File: src/rtl/pi_system.sv
// Priority-interrupt controller: merges APR, Unibus and program requests,
// arbitrates by level against in-progress levels and drives the microsequencer.
module pi_system #(
  parameter int SYNC_STAGES = 2
) (
  input  logic        clk,
  input  logic        rst,
  input  logic        clken,
  input  logic [0:35] dp,
  input  logic        piLOAD,
  input  logic        piACK,
  input  logic        piDISMISS,
  input  logic [1:7]  apr_pi_req,
  input  logic [1:7]  bus_pi_req,
  output logic        pi_req,
  output logic [0:2]  pi_new_level,
  output logic [0:2]  pi_cur_level,
  output logic [0:35] pi_status
);

  typedef enum logic [1:0] {IDLE = 2'd0, ARB = 2'd1, REQ = 2'd2} piState_t;

  function automatic logic [2:0] lowestLevel(input logic [1:7] v);
    logic [2:0] lev;
    lev = '0;
    for (int n = 7; n >= 1; n--) begin
      if (v[n]) lev = 3'(n);
    end
    return lev;
  endfunction

  function automatic logic [1:7] levelMask(input logic [2:0] lev);
    logic [1:7] m;
    m = '0;
    for (int n = 1; n <= 7; n++) begin
      if (lev == 3'(n)) m[n] = 1'b1;
    end
    return m;
  endfunction

  piState_t state;
  logic [1:7] progREQ, inPROG, levEN;
  logic       piON;
  logic [2:0] newLEV;
  logic       piReqReg;
  logic [2:0] newLevOut;

  logic [SYNC_STAGES-1:0][1:7] syncChain;
  logic [1:7] syncBus;

  logic [1:7] pend;
  logic [2:0] best, curLevel;
  logic       qualifies, latchedQual;
  logic       cono, conoClr;
  logic [1:7] levSel;
  logic [1:7] progNext, enNext, inProgNext, ackMask, dismissMask;
  logic       onNext;
  logic       unusedDp;

  // Bus requests are asynchronous; the chain runs regardless of clken.
  always_ff @(posedge clk or posedge rst) begin
    if (rst) begin
      syncChain <= '0;
    end else begin
      syncChain[0] <= bus_pi_req;
      for (int s = 1; s < SYNC_STAGES; s++) syncChain[s] <= syncChain[s-1];
    end
  end
  assign syncBus = syncChain[SYNC_STAGES-1];

  assign curLevel    = lowestLevel(inPROG);
  assign pend        = (syncBus | apr_pi_req | progREQ) & levEN & {7{piON}};
  assign best        = lowestLevel(pend);
  assign qualifies   = (best != 3'd0) && ((curLevel == 3'd0) || (best < curLevel));
  assign latchedQual = (|(pend & levelMask(newLEV))) &&
                       ((curLevel == 3'd0) || (newLEV < curLevel));

  assign cono     = clken & piLOAD;
  assign conoClr  = cono & dp[23];
  assign levSel   = dp[29:35];
  assign unusedDp = ^dp[0:21];

  always_comb begin
    progNext    = progREQ;
    enNext      = levEN;
    onNext      = piON;
    if (cono) begin
      if (dp[24]) progNext = progNext | levSel;
      if (dp[22]) progNext = progNext & ~levSel;
      if (dp[25]) enNext = enNext | levSel;
      if (dp[26]) enNext = enNext & ~levSel;
      if (dp[28]) onNext = 1'b1;
      if (dp[27]) onNext = 1'b0;
    end
    // Dismiss acts on the pre-cycle in-progress set, then the ack bit lands.
    ackMask     = (state == REQ && piACK) ? levelMask(newLEV) : '0;
    dismissMask = piDISMISS ? levelMask(curLevel) : '0;
    inProgNext  = (inPROG & ~dismissMask) | ackMask;
    if (conoClr) begin
      progNext   = '0;
      enNext     = '0;
      onNext     = 1'b0;
      inProgNext = '0;
    end
  end

  always_ff @(posedge clk or posedge rst) begin
    if (rst) begin
      state     <= IDLE;
      progREQ   <= '0;
      inPROG    <= '0;
      levEN     <= '0;
      piON      <= 1'b0;
      newLEV    <= '0;
      piReqReg  <= 1'b0;
      newLevOut <= '0;
    end else if (clken) begin
      progREQ <= progNext;
      inPROG  <= inProgNext;
      levEN   <= enNext;
      piON    <= onNext;
      if (conoClr) begin
        state     <= IDLE;
        piReqReg  <= 1'b0;
        newLevOut <= '0;
      end else begin
        unique case (state)
          IDLE: begin
            if (qualifies) begin
              newLEV <= best;
              state  <= ARB;
            end
          end
          ARB: begin
            if (latchedQual) begin
              state     <= REQ;
              piReqReg  <= 1'b1;
              newLevOut <= newLEV;
            end else begin
              state <= IDLE;
            end
          end
          REQ: begin
            // A better newcomer never preempts; it is picked up after the ack.
            if (piACK || !latchedQual) begin
              state     <= IDLE;
              piReqReg  <= 1'b0;
              newLevOut <= '0;
            end
          end
          default: begin
            state     <= IDLE;
            piReqReg  <= 1'b0;
            newLevOut <= '0;
          end
        endcase
      end
    end
  end

  assign pi_req       = piReqReg;
  assign pi_new_level = newLevOut;
  assign pi_cur_level = curLevel;

  always_comb begin
    pi_status        = '0;
    pi_status[11:17] = progREQ;
    pi_status[21:27] = inPROG;
    pi_status[28]    = piON;
    pi_status[29:35] = levEN;
  end

endmodule

File: config.mk
export PLATFORM = ihp-sg13g2
export DESIGN_NAME = pi_system
export DESIGN_NICKNAME = d
export VERILOG_FILES = /design/src/rtl/pi_system.sv
export SDC_FILE = /design/constraint.sdc
export NUM_CORES = 1
export LEC_CHECK = 0
export BUFFER_PORTS_ARGS = -buffer_cell sg13g2_buf_2
export CORE_ASPECT_RATIO = 1.25
export CORE_MARGIN = 18
export CORE_UTILIZATION = 50
export CTS_BUF_LIST = sg13g2_buf_4
export CTS_CLUSTER_SIZE = 4
export DETAILED_ROUTE_END_ITERATION = 10
export HOLD_SLACK_MARGIN = 0.06
export PLACE_DENSITY = 0.89
export REMOVE_ABC_BUFFERS = 1
export SETUP_SLACK_MARGIN = 0.1
export SYNTH_ARGS = -nofsm -noshare
export SYNTH_HDL_FRONTEND = slang
export SYNTH_SLANG_ARGS = --single-unit
File: constraint.sdc
create_clock -name clk -period 1.4 [get_ports clk]
set_input_delay 0.21 -clock clk [delete_from_list [all_inputs] [get_ports clk]]
set_output_delay 0.21 -clock clk [all_outputs]
set_load 0.005 [all_outputs]
File: ihp-sg13g2_excerpts/config.mk
# Some lines of ihp-sg13g2/config.mk
# A value set with ?= is a default, which the design's own settings replace.
export DONT_USE_CELLS += \
sg13g2_lgcp_1 \
sg13g2_sighold \
sg13g2_slgcp_1 \
sg13g2_dfrbp_2
export CORE_MARGIN ?= 17.5
export PLACE_DENSITY ?= 0.65
export MIN_ROUTING_LAYER    ?= Metal2
export MAX_ROUTING_LAYER    ?= Metal5
File: ihp-sg13g2_excerpts/tech.lef
# Some lines of ihp-sg13g2/lef/sg13g2_tech.lef
LAYER Metal2
  TYPE ROUTING ;
  DIRECTION VERTICAL ;
  PITCH 0.48 ;
  WIDTH 0.20 ;
END Metal2
LAYER Metal3
  TYPE ROUTING ;
  DIRECTION HORIZONTAL ;
  PITCH 0.42 ;
  WIDTH 0.20 ;
END Metal3
LAYER Metal4
  TYPE ROUTING ;
  DIRECTION VERTICAL ;
  PITCH 0.48 ;
  WIDTH 0.20 ;
END Metal4
LAYER Metal5
  TYPE ROUTING ;
  DIRECTION HORIZONTAL ;
  PITCH 0.42 ;
  WIDTH 0.20 ;
END Metal5
# Some lines of ihp-sg13g2/lef/sg13g2_stdcell.lef
SITE CoreSite
  CLASS CORE ;
  SIZE 0.48 BY 3.78 ;
END CoreSite
File: ihp-sg13g2_excerpts/setRC.tcl
# Some lines of ihp-sg13g2/setRC.tcl
# kohm/um and pF/um, for estimates until the routed wires are extracted.
set_layer_rc -layer Metal2 -resistance 2.53519E-03 -capacitance 1.69121E-04
set_layer_rc -layer Metal3 -resistance 1.54329E-03 -capacitance 1.82832E-04
set_layer_rc -layer Metal4 -resistance 6.31424E-04 -capacitance 1.66454E-04
set_layer_rc -layer Metal5 -resistance 6.84051E-04 -capacitance 8.57431E-05
set_wire_rc -signal -resistance 2.07259E-03 -capacitance 1.73072E-04
set_wire_rc -clock -resistance 2.48603E-03 -capacitance 1.44812E-04
File: ihp-sg13g2_excerpts/cells.lib
/* Parts of the Liberty data used for synthesis and timing (excerpt, values as in the source). It
   holds, for a selection of cell families, the type with the most instances after synthesis of the
   first run. It also covers part of the worst setup path after synthesis of the first run. Delay
   tables are given for some arcs of that path, cut to the rows and columns near its slews and
   loads. Where several tables fit an arc's edges, the slowest sets its delay; tables that set no
   delay on this path are left out. Everything else is left out. */
/* ihp-sg13g2/lib/sg13g2_stdcell_typ_1p20V_25C.lib */
library (sg13g2_stdcell_typ_1p20V_25C) {
  delay_model : table_lookup;
  capacitive_load_unit (1,pf);
  leakage_power_unit : "1pW";
  time_unit : "1ns";
  voltage_unit : "1V";
  input_threshold_pct_fall : 50;
  input_threshold_pct_rise : 50;
  nom_temperature : 25;
  nom_voltage : 1.2;
  output_threshold_pct_fall : 50;
  output_threshold_pct_rise : 50;
  slew_lower_threshold_pct_fall : 20;
  slew_lower_threshold_pct_rise : 20;
  slew_upper_threshold_pct_fall : 80;
  slew_upper_threshold_pct_rise : 80;
  operating_conditions (sg13g2_stdcell_typ_1p20V_25C) {
    process : 1;
    temperature : 25;
    voltage : 1.2;
  }
  lu_table_template (TIMING_DELAY_7x7ds1) {
    variable_1 : input_net_transition;
    variable_2 : total_output_net_capacitance;
  }
  cell (sg13g2_a21oi_1) {
    area : 9.072;
    cell_leakage_power : 114.477;
    pin (Y) {
      direction : "output";
      function : "!((A1*A2)+B1)";
    }
    pin (A1) {
      direction : "input";
      capacitance : 0.00301392;
    }
    pin (A2) {
      direction : "input";
      capacitance : 0.00304949;
    }
    pin (B1) {
      direction : "input";
      capacitance : 0.00287829;
    }
  }
  cell (sg13g2_a221oi_1) {
    area : 14.5152;
    pin (Y) {
      direction : "output";
      function : "!((A1*A2)+(B1*B2)+C1)";
      timing () {
        related_pin : "B1";
        timing_sense : negative_unate;
        timing_type : combinational;
        when : "(A1 * !A2 * B2 * !C1)";
        cell_rise (TIMING_DELAY_7x7ds1) {
          index_1 ("0.0186, 0.0966, 0.174");
          index_2 ("0.001, 0.0234");
          values ( \
            "0.0954356, 0.296232", \
            "0.122105, 0.32595", \
            "0.141586, 0.351917" \
          );
        }
      }
    }
    pin (A1) {
      direction : "input";
      capacitance : 0.00296655;
    }
    pin (A2) {
      direction : "input";
      capacitance : 0.00300247;
    }
    pin (B1) {
      direction : "input";
      capacitance : 0.00292453;
    }
    pin (B2) {
      direction : "input";
      capacitance : 0.00302059;
    }
    pin (C1) {
      direction : "input";
      capacitance : 0.0028559;
    }
  }
  cell (sg13g2_dfrbpq_1) {
    area : 48.9888;
    cell_leakage_power : 510.516;
    pin (Q) {
      direction : "output";
      function : "IQ";
    }
    pin (CLK) {
      direction : "input";
      capacitance : 0.00276968;
    }
    pin (D) {
      direction : "input";
      capacitance : 0.00141962;
    }
    pin (RESET_B) {
      direction : "input";
      capacitance : 0.00508666;
    }
    ff (IQ,IQN) {
      clear : "RESET_B'";
      clocked_on : "CLK";
      next_state : "D";
    }
  }
  cell (sg13g2_nand2_1) {
    area : 7.2576;
    cell_leakage_power : 81.2456;
    pin (Y) {
      direction : "output";
      function : "!(A*B)";
    }
    pin (A) {
      direction : "input";
      capacitance : 0.00288593;
    }
    pin (B) {
      direction : "input";
      capacitance : 0.00297812;
    }
  }
  cell (sg13g2_nand3_1) {
    area : 9.072;
    pin (Y) {
      direction : "output";
      function : "!(A*B*C)";
      timing () {
        related_pin : "B";
        timing_sense : negative_unate;
        timing_type : combinational;
        cell_fall (TIMING_DELAY_7x7ds1) {
          index_1 ("0.174, 0.3294, 0.6408");
          index_2 ("0.001, 0.0234");
          values ( \
            "0.0964369, 0.254611", \
            "0.119542, 0.308527", \
            "0.151558, 0.395689" \
          );
        }
      }
    }
    pin (A) {
      direction : "input";
      capacitance : 0.00287977;
    }
    pin (B) {
      direction : "input";
      capacitance : 0.00300949;
    }
    pin (C) {
      direction : "input";
      capacitance : 0.00297917;
    }
  }
  cell (sg13g2_nor2_1) {
    area : 7.2576;
    cell_leakage_power : 82.9235;
    pin (Y) {
      direction : "output";
      function : "!(A+B)";
    }
    pin (A) {
      direction : "input";
      capacitance : 0.00304068;
    }
    pin (B) {
      direction : "input";
      capacitance : 0.00291906;
    }
  }
  cell (sg13g2_nor3_2) {
    area : 16.3296;
    pin (Y) {
      direction : "output";
      function : "!(A+B+C)";
      timing () {
        related_pin : "C";
        timing_sense : negative_unate;
        timing_type : combinational;
        cell_fall (TIMING_DELAY_7x7ds1) {
          index_1 ("0.174, 0.3294");
          index_2 ("0.001, 0.0468, 0.078");
          values ( \
            "0.0543906, 0.156197, 0.200116", \
            "0.0677191, 0.208145, 0.264289" \
          );
        }
      }
    }
    pin (A) {
      direction : "input";
      capacitance : 0.00575969;
    }
    pin (B) {
      direction : "input";
      capacitance : 0.0057518;
    }
    pin (C) {
      direction : "input";
      capacitance : 0.00557185;
    }
  }
  cell (sg13g2_o21ai_1) {
    area : 9.072;
    cell_leakage_power : 126.64;
    pin (Y) {
      direction : "output";
      function : "!((A1+A2)*B1)";
      timing () {
        related_pin : "A2";
        timing_sense : negative_unate;
        timing_type : combinational;
        cell_rise (TIMING_DELAY_7x7ds1) {
          index_1 ("0.0186, 0.0966");
          index_2 ("0.001, 0.0234, 0.039");
          values ( \
            "0.0584838, 0.216364, 0.323736", \
            "0.0878974, 0.251992, 0.359716" \
          );
        }
      }
    }
    pin (A1) {
      direction : "input";
      capacitance : 0.00337155;
    }
    pin (A2) {
      direction : "input";
      capacitance : 0.0033406;
    }
    pin (B1) {
      direction : "input";
      capacitance : 0.00320963;
    }
  }
}
---- The excerpt's cells in the synthesized netlist of the first run ----
cells by type
  cell type                      count  total area (sq um)
  o21ai_1                        56     508.0
  dfrbpq_1                       45     2,204.5
  nand2_1                        38     275.8
  nor2_1                         26     188.7
  a21oi_1                        25     226.8
  a221oi_1                       6      87.1
  nand3_1                        5      45.4
  nor3_2                         3      49.0
  types not in the excerpt (24)  127    1,204.3
  all cells                      331    4,789.5

---- Cell delays on the worst setup path before layout of the first run ----
Ideal clock, no wire load.
launch
  path kind ............................... reg-to-reg
  clock arrival at the launching flip-flop .. 0.0000 ns
arcs
  cell type  arc       edges         input slew (ns)  fanout  load capacitance (pF)  cell delay (ns)
  dfrbpq_1   CLK to Q  rise to fall  0.0000           6       0.0214                 0.1953
  or2_1      A to X    fall to fall  0.0731           2       0.0062                 0.1282
  o21ai_1    A1 to Y   fall to rise  0.0380           5       0.0150                 0.1722
  nand3_1    B to Y    rise to fall  0.1819           1       0.0032                 0.1130
  o21ai_1    A2 to Y   fall to rise  0.0712           5       0.0176                 0.1987
  nor3_2     C to Y    rise to fall  0.2090           2       0.0058                 0.0689
  a21o_1     A2 to X   fall to fall  0.0499           1       0.0029                 0.1187
  a221oi_1   B1 to Y   fall to rise  0.0280           1       0.0014                 0.1023
at the end point
  data arrival time ....................... 1.0973 ns
  data required time ...................... 1.2616 ns
  path slack .............................. 0.1643 ns

==> impl_metrics.yaml, run 1 <==
timing:
  fin_worst_skew_ns: 0.00605
  timing.fmax_ghz: 0.719
  fin_crit_ns: 1.39
  max-slew-margin-rel_pct: 90.8
  finalHoldViolCount: 0
  drv_fanout: 0
  finalSetupViolations: 0
  tightest_slew_ns: 0.232
  report.final.slew_viol_count: 0
  finalSetupTns_ns: 0
  grt_setup_unrepaired: "true"
  fin_crit_sh_pct: 99.3
yosys:
  ys_seq_area_share_pct: 46.0
  yosysWarningCount: 1
  post_synth_num_cell_types: 32
  netlist_area_um2: 4790
  ys_seq_elements: 45
  synth_area_per_cell_um2: 14.5
  synth_cells: 331
cells_and_area:
  fin_area_um2: 6150
  nets: 528
  drive_above_1_share_pct: 24.5
  fillers: 478
  multiInputGateArea_um2: 2340
  synthToLayoutAreaGrowth_pct: 28.4
  seqCellArea_um2: 2220
  diodes: 0
floorplan:
  die_y_um: 145
  dieWidth_um: 124
  row_count: 28
  taps: 0
  core_area_um2: 9200
  start_util_pct: 52.1
  io_pins: 99
  die-area_um2: 18000
clock_tree:
  clk_pin_slew_ns: 0.05
  clkLatencyLatePin_ns: 0.24
  cts_max_level: 3
  clk_root_buffer_cell: "buf_4"
  cts.sinks: 45
  cts_made_buffers: 9
  cts_tree: "done"
  cts_max_path_buffers: 2
critical_path:
  crit_top_cell: "buf_2"
  slowest_delay_ns: 0.22
  critical_path.endpoint_type: "register"
  arrival_ns: 1.49
  worst_path_dominant_cell_family: "buffers and inverters"
  required_ns: 1.50
  path_cells: "or2_1, o21ai_1, buf_2, buf_2, nand3_1, o21ai_1, buf_2, buf_2, nor2_2, a21o_1, a22oi_1"
  cp_max_fo: 5
  path_buf_inv: 4
  slowest_stage: "dfrbpq_2"
  worstSetupPathType: "register to register"
  critPathLaunchType: "register"
place:
  dp_hpwl_um: 8760
  place_area_um2: 5540
  portBuffers: 62
  gp_congestion: 0.522
routing:
  routed-wl-metal3_um: 4380
  wl_metal2_um: 6230
  top_layer_used: "Metal4"
  vias_per_cell: 6.05
  dr.pass1.iters: 5
  post_drt_wl_per_cell_um: 24.3
  wl_metal4_um: 891
  drt_iter0_markers: 264
  drc: 0
  vias: 2863
  drt-total-wl_um: 11500
  ant_nets: 0
power:
  power.leakage_nw: 226
  power_frac_comb_pct: 27.1
  pwr-share-clk_pct: 13.8
  pwr_density_cell_nw_per_um2: 619
  intPower_w: 0.00277
  p_sw_share_pct: 27.2
  peakVddDrop_mv: 5.65
  seqPwrFrac_pct: 59.1
  netSwitchingPower_w: 0.00104
flow_run:
  maxCapViolations: 0
grt:
  grt_pass1_vias: 2654
  gr-total-overflow: 0
  antenna_found_initial: 0
  grt_usage_pct: 8.72
  grt_pass1_wl_um: 17600
  grt_max_degree: 9
worst_hold_path:
  hp-class: "input pin to register"
run_status:
  outcome: "finished, final reports clean"
routing by layer:
layer / GRT usage, % / vias to the layer above
Metal4: 0.414 / 0
Metal5: 0 / -
Metal1: - / 1460
Metal2: 24.6 / 1262
Metal3: 11.6 / 141
power groups by stage:
stage / registers (W) / logic [W] / clock network (W)
finish: 0.00225 / 0.00103 / 0.000524
global placement: 0.00225 / 0.000870 / 0
global route: 0.00228 / 0.00114 / 0.000591
CTS: 0.00225 / 0.000980 / 0.000537
floorplan: 0.00222 / 0.000513 / 0
detailed placement: 0.00226 / 0.000909 / 0
placed cells by master, fill, tap and decap left out, types with 2 or more instances in the layout:
master / count
or3_1: 6
and2_1: 12
tielo: 14
nand4_1: 3
nor2_2: 4
a22oi_1: 13
nand2b_1: 4
nand3_1: 5
o21ai_1: 56
buf_4: 9
and3_1: 2
nor4_1: 4
nor2_1: 24
nor3_2: 6
a21o_1: 8
or2_1: 7
nor3_1: 7
a21oi_2: 3
nand2_1: 36
buf_2: 75
inv_1: 23
nand2_2: 3
and4_1: 3
a21oi_1: 22
dfrbpq_2: 11
buf_1: 57
nor2b_1: 2
dlygate4sd3_1: 7
dfrbpq_1: 34
a221oi_1: 6
final timing paths:
check                              from          to  slack, ns  cells after the start
min                              dp[28]        piON       0.17                      3
max reg2reg                   inPROG[5]   newLEV[2]       0.01                     11
max                           inPROG[5]   newLEV[2]       0.01                     11
min reg2reg                syncChain[1]  syncBus[6]       0.20                      0
min in group asynchronous           rst    levEN[3]       0.30                      2
max in group asynchronous           rst   inPROG[3]       0.74                      4
worst reg2reg max path: cells and delay by family, from the launching register on:
family | cells | stage delay [ns]
compound gates | 4 | 0.38
buf+inv | 4 | 0.44
flops | 1 | 0.22
simple gates | 3 | 0.22
flip-flops by register name (all words and copies together), names as in the netlist:
| name | cells |
|---|---|
| state | 2 |
| inPROG | 7 |
| levEN | 7 |
| pi_req | 1 |
| piON | 1 |
| progREQ | 7 |
| newLEV | 3 |
| pi_new_level | 3 |
| syncBus | 7 |
| syncChain | 7 |
kinds of logic (layout without fill, tap and decap cells):
kind of cell / after synthesis / after routing / share of synthesized area, %
compound gates: 108 / 108 / 22.2
other cells: 1 / 14 / 0.152
buf+inv: 43 / 172 / 6.25
simple gates: 134 / 134 / 25.3
flops: 45 / 45 / 46.0
synth_stat cells (all sizes together):
master	instances	share of area, %
a21o	8	2.1
o21ai	56	11
tielo	1	0.15
a21oi	25	4.7
nand3b	1	0.27
nand4	3	0.68
nor4	5	1.4
a221oi	6	1.8
nand3	5	0.95
nand2	39	6.0
or4	1	0.30
nor2b	3	0.57
nor3	13	2.9
nor2	28	4.4
dfrbpq	45	46
a22oi	13	2.9
and4	3	0.91
nand2b	5	1.1
or2	7	1.3
and2	13	2.5
or3	6	1.6
buf	23	4.0
and3	2	0.53
inv	20	2.3
stage by stage:
step           utilization, %  hold slack, ns  power, W  worst slack (ns)  instances
2_1_floorplan               -           0.184   0.00273             0.164        321
3_3_place_gp             60.3           0.184   0.00312            0.0332        421
3_5_place_dp             60.3           0.186   0.00317           -0.0336        421
4_1_cts                  65.5           0.149   0.00377            0.0933        460
5_1_grt                  66.9           0.144   0.00401           -0.0547        473
6_report                 66.9           0.165   0.00381           0.00973        473
cell type report:
| cell class | count | share of cell area [%] |
|---|---|---|
| sequential | 45 | 36.2 |
| inverter | 20 | 1.77 |
| clock buffer | 9 | 2.12 |
| clock inverter | 3 | 0.266 |
| tie | 14 | 1.65 |
| timing repair buffer | 140 | 20.0 |
| multi-input combinational | 242 | 38.0 |
timing repair:
item | 4_1_cts | 5_1_grt
gates resized for setup | 19 | 10
pin swaps | 19 | 14
setup buffers | 20 | 13
endpoints found under the hold margin | 7 | 0
endpoints found under the setup margin | 10 | 13
hold buffers | 7 | 0
(Power assumes the default switching activity.)
==> run 2: changes to the inputs <==
--- a/config.mk
+++ b/config.mk
@@ -5,6 +5,7 @@
 export SDC_FILE = /design/constraint.sdc
 export NUM_CORES = 1
 export LEC_CHECK = 0
+export ABC_AREA = 0
 export BUFFER_PORTS_ARGS = -buffer_cell sg13g2_buf_2
 export CORE_ASPECT_RATIO = 1.25
 export CORE_MARGIN = 18
@@ -13,7 +14,7 @@
 export CTS_CLUSTER_SIZE = 4
 export DETAILED_ROUTE_END_ITERATION = 10
 export HOLD_SLACK_MARGIN = 0.06
-export PLACE_DENSITY = 0.89
+export PLACE_DENSITY = 0.77
 export REMOVE_ABC_BUFFERS = 1
 export SETUP_SLACK_MARGIN = 0.1
 export SYNTH_ARGS = -nofsm -noshare
==> impl_metrics.yaml, run 2 (synthesis gave the netlist of run 1 again) <==
critical_path:
  arrival_ns: 1.45
  path_buf_inv: 3
  slowest_delay_ns: 0.23
  required_ns: 1.49
  r2r-start: "piON"
  cp_max_fo: 8
  slowest_stage: "dfrbpq_2"
  worstSetupPathType: "register to register"
  r2r_cells: 10
  r2r-end: "newLEV[0]"
  critPathLaunchType: "register"
  rrSetupSlack_ns: 0.04
  path_cells: "buf_8, and2_1, a22oi_1, nor2b_2, o21ai_1, buf_2, nor3_2, buf_1, a21oi_2, a221oi_1"
  critical_path.endpoint_type: "register"
  worst_path_dominant_cell_family: "compound AO/OA/AOI/OAI gates"
place:
  portBuffers: 62
  gp_congestion: 0.523
  dp_hpwl_um: 8710
grt:
  antenna_found_initial: 0
  grt_pass1_wl_um: 17100
  grt_usage_pct: 8.43
  grt_pass1_vias: 2703
  grt_max_degree: 9
  gr-total-overflow: 0
routing:
  wl_metal2_um: 5870
  drc: 0
  dr.pass1.iters: 4
  vias_per_cell: 6.01
  drt-total-wl_um: 11000
  routed-wl-metal3_um: 4320
  ant_nets: 0
  wl_metal4_um: 796
  post_drt_wl_per_cell_um: 23.8
  vias: 2772
  drt_iter0_markers: 182
clock_tree:
  clkLatencyLatePin_ns: 0.23
  clk_root_buffer_cell: "buf_4"
  cts_max_level: 3
  cts_made_buffers: 9
  cts.sinks: 45
  cts_tree: "done"
  cts_max_path_buffers: 2
  clk_pin_slew_ns: 0.05
floorplan:
  start_util_pct: 52.1
  die-area_um2: 18000
  dieWidth_um: 124
  taps: 0
  die_y_um: 145
  core_area_um2: 9200
  row_count: 28
  io_pins: 99
power:
  finalPower_w: 0.00382
  seqPwrFrac_pct: 58.5
  netSwitchingPower_w: 0.00103
  power.leakage_nw: 225
  intPower_w: 0.00279
  power_frac_comb_pct: 27.9
  pwr_density_cell_nw_per_um2: 625
  pwr-share-clk_pct: 13.6
  p_sw_share_pct: 27.0
  peakVddDrop_mv: 5.33
worst_hold_path:
  min_from: "dp[28]"
  holdPathStages: 3
  hp-class: "input pin to register"
  whs_endpoint: "piON"
cells_and_area:
  diodes: 0
  drive_above_1_share_pct: 24.5
  most-common-layout-cells: "buf_2, o21ai_1, buf_1"
  nets: 516
  synthToLayoutAreaGrowth_pct: 27.6
  layout_commonest_cell: "buf_2"
timing:
  fin_crit_ns: 1.36
  finalSetupViolations: 0
  timing.fmax_ghz: 0.737
  grt_setup_unrepaired: "true"
  whs_ns: 0.164
  drv_fanout: 0
  fin_worst_skew_ns: 0.00466
  max-slew-margin-rel_pct: 89.8
  finalHoldViolCount: 0
  tightest_slew_ns: 0.255
  report.final.slew_viol_count: 0
  fin_crit_sh_pct: 96.9
flow_run:
  maxCapViolations: 0
run_status:
  outcome: "finished, final reports clean"
run 2: changes by cell type in the layout (fill, tap and decap cells not counted), sizes merged:
cell / previous run / this run
buf: 142 / 130
run 2: worst max-delay path by stage:
| stage | from | cells past startpoint | endpoint |
|---|---|---|---|
| 2_1_floorplan | inPROG[4] | 7 | newLEV[1] |
| 3_5_place_dp | apr_pi_req[1] | 8 | pi_new_level[0] |
| 4_1_cts | inPROG[5] | 8 | pi_new_level[0] |
| 3_3_place_gp | apr_pi_req[3] | 9 | newLEV[1] |
| 5_1_grt | inPROG[5] | 9 | newLEV[1] |
| 6_report | piON | 10 | newLEV[0] |
run 2: layout make-up:
class	count	area, um2
timing repair buffer	128	1180
clock buffer	9	131
fill	488	3080
multi-input combinational	242	2350
sequential	45	2220
tie	14	102
clock inverter	3	16.3
inverter	20	111
run 2: worst reg2reg max path: stages, from the launching register on:
cell and delay (ns):
dfrbpq_2 0.23, buf_8 0.09, and2_1 0.07, a22oi_1 0.10, nor2b_2 0.15, o21ai_1 0.07
buf_2 0.10, nor3_2 0.12, buf_1 0.10, a21oi_2 0.05, a221oi_1 0.14
run 2: power by group through the flow:
| stage | clock network [W] | logic, W | registers (W) |
|---|---|---|---|
| after floorplan | 0 | 0.000513 | 0.00222 |
| after global routing | 0.000586 | 0.00118 | 0.00226 |
| after detailed placement | 0 | 0.000981 | 0.00224 |
| after global placement | 0 | 0.000960 | 0.00223 |
| after CTS | 0.000529 | 0.00103 | 0.00223 |
| final | 0.000518 | 0.00107 | 0.00223 |
run 2: per-layer routing:
layer	global-route usage, %	up-vias	share of wire [%]
Metal1	-	1432	-
Metal2	23.1	1212	53
Metal3	11.8	128	39
Metal4	0.311	0	7.2
Metal5	0	-	0
run 2: per-stage QoR:
stage               cell area, um2  instances  util, %  worst slack, ns  setup TNS (ns)
floorplan                     4690        321        -            0.164               0
global placement              5650        432     61.5           0.0353               0
detailed placement            5650        432     61.5          -0.0239         -0.0881
CTS                           6020        459     65.5           0.0756               0
global route                  6110        461     66.5          -0.0427          -0.248
finish                        6110        461     66.5           0.0438               0
run 2: timing repair:
action	4_1_cts	5_1_grt
setup endpoints to repair	9	14
setup buffers	8	2
gates resized for setup	13	15
pin swaps	11	14
hold buffers	7	0
hold endpoints to repair	7	0
gates cloned	0	0
==> run 3: changes to the inputs <==
--- a/config.mk
+++ b/config.mk
@@ -6,15 +6,16 @@
 export NUM_CORES = 1
 export LEC_CHECK = 0
 export ABC_AREA = 0
-export BUFFER_PORTS_ARGS = -buffer_cell sg13g2_buf_2
+export CAP_MARGIN = 0
 export CORE_ASPECT_RATIO = 1.25
 export CORE_MARGIN = 18
 export CORE_UTILIZATION = 50
 export CTS_BUF_LIST = sg13g2_buf_4
 export CTS_CLUSTER_SIZE = 4
 export DETAILED_ROUTE_END_ITERATION = 10
+export DONT_BUFFER_PORTS = 1
 export HOLD_SLACK_MARGIN = 0.06
-export PLACE_DENSITY = 0.77
+export PLACE_DENSITY = 0.65
 export REMOVE_ABC_BUFFERS = 1
 export SETUP_SLACK_MARGIN = 0.1
 export SYNTH_ARGS = -nofsm -noshare
==> impl_metrics.yaml, run 3 (synthesis gave the netlist of run 1 again) <==
critical_path:
  path_buf_inv: 2
  cp.depth: 9
  critPathLaunchType: "register"
  crit_top_cell: "o21ai_1"
  required_ns: 1.52
  arrival_ns: 1.48
  worst_path_dominant_cell_family: "compound AO/OA/AOI/OAI gates"
  slowest_stage: "dfrbpq_2"
  path_cells: "buf_2, a21o_1, a22oi_1, buf_1, nand3_1, o21ai_1, a21oi_1, a21oi_2, o21ai_1"
  cp_max_fo: 6
  slowest_delay_ns: 0.22
  critical_path.endpoint_type: "register"
  r2r_cells: 9
  worstSetupPathType: "register to register"
routing:
  post_drt_wl_per_cell_um: 26.5
  drt-total-wl_um: 11300
  dr.pass1.iters: 4
  ant_nets: 0
  drt_iter0_markers: 202
  drc: 0
  vias: 2756
  vias_per_cell: 6.44
grt:
  gr-total-overflow: 0
  grt_pass1_vias: 2590
  antenna_found_initial: 0
  grt_pass1_wl_um: 17200
  grt_max_degree: 14
  grt_usage_pct: 8.58
cells_and_area:
  nets: 483
  multiInputGateArea_um2: 2340
  synthToLayoutAreaGrowth_pct: 20.8
  fin_area_um2: 5780
  drive_above_1_share_pct: 12.9
  fillers: 520
  post-route-util_pct: 62.9
  diodes: 0
  most-common-layout-cells: "buf_1, o21ai_1, dfrbpq_1"
  layout_commonest_cell: "buf_1"
  seqCellArea_um2: 2220
clock_tree:
  clk_root_buffer_cell: "buf_4"
  clk_pin_slew_ns: 0.05
  cts_max_level: 3
  clkLatencyLatePin_ns: 0.23
  cts_made_buffers: 9
  cts.sinks: 45
  cts_max_path_buffers: 2
  cts_tree: "done"
timing:
  whs_ns: 0.118
  report.final.slew_viol_count: 0
  drv_fanout: 0
  fin_worst_skew_ns: 0.00818
  fin_crit_sh_pct: 97.5
  setup_slack_ns: 0.0343
  finalSetupViolations: 0
  timing.fmax_ghz: 0.732
  tightest_slew_ns: 0.216
  finalHoldViolCount: 0
  max-slew-margin-rel_pct: 91.4
  finalSetupTns_ns: 0
  fin_crit_ns: 1.37
  grt_setup_unrepaired: "true"
place:
  portBuffers: 0
  dp_hpwl_um: 8590
  gp_congestion: 0.532
  place_area_um2: 5110
  preCtsSetupSlack_ns: 0.0326
floorplan:
  row_count: 28
  die-area_um2: 18000
  die_y_um: 145
  core_area_um2: 9200
  dieWidth_um: 124
  start_util_pct: 52.1
  taps: 0
  io_pins: 99
power:
  peakVddDrop_mv: 6.49
  pwr_density_cell_nw_per_um2: 641
  power.leakage_nw: 237
worst_hold_path:
  holdPathStages: 2
  hp-class: "input pin to register"
run_status:
  outcome: "finished, final reports clean"
flow_run:
  maxCapViolations: 0
==> run 3: cell count changes in the layout (fill, tap and decap cells not counted), sizes merged <==
cell / change
buf: -40
dlygate4sd3: +7
==> run 3: through the flow <==
| stage | power, W | cells |
|---|---|---|
| after global placement | 0.00305 | 377 |
| after detailed placement | 0.00308 | 377 |
| after CTS | 0.00367 | 414 |
| final | 0.00371 | 428 |
| after floorplan | 0.00273 | 321 |
| after global routing | 0.00392 | 428 |
==> run 3: per-layer routing <==
layer | track usage, % | wire [um] | up-vias
Metal1 | - | - | 1368
Metal2 | 24.0 | 6080 | 1274
Metal3 | 11.8 | 4410 | 114
Metal4 | 0.129 | 838 | 0
Metal5 | 0 | 0 | -
==> run 3: where the power goes <==
part           switching [W]  internal [W]
clock network       0.000277      0.000242
logic               0.000587      0.000413
registers           0.000139       0.00205
==> run 3: worst reg2reg max path: cells and delay by family (launching register included) <==
kind                   cells  stage delay [ns]
AO/OA/AOI/OAI              6             0.68
buffers and inverters      2             0.23
flip-flops                 1             0.22
AND/OR/NAND/NOR            1             0.10
==> run 3: worst paths after layout <==
| path | to | startpoint | slack [ns] |
|---|---|---|---|
| max | pi_new_level[0] | inPROG[2] | 0.03 |
| min in group asynchronous | newLEV[1] | rst | 0.21 |
| max in group asynchronous | levEN[7] | rst | 0.78 |
| max reg2reg | pi_new_level[0] | inPROG[2] | 0.03 |
| min reg2reg | syncBus[1] | syncChain[6] | 0.19 |
| min | piON | dp[23] | 0.12 |
==> run 3: what timing repair did <==
action / in CTS / in global routing
setup buffers: 13 / 12
hold buffers: 12 / 2
hold endpoints to repair: 10 / 6
pin swaps: 10 / 13
setup endpoints to repair: 10 / 15
gates cloned: 0 / 0
gates resized for setup: 13 / 18
==> run 3: cell type report <==
class                           count  share of cell area [%]
Sequential cell                    45                    38.4
Clock buffer                        9                    2.26
Timing Repair Buffer               95                    14.9
Clock inverter                      3                   0.282
Tie cell                           14                    1.76
Multi-Input combinational cell    242                    40.5
Inverter                           20                    1.91
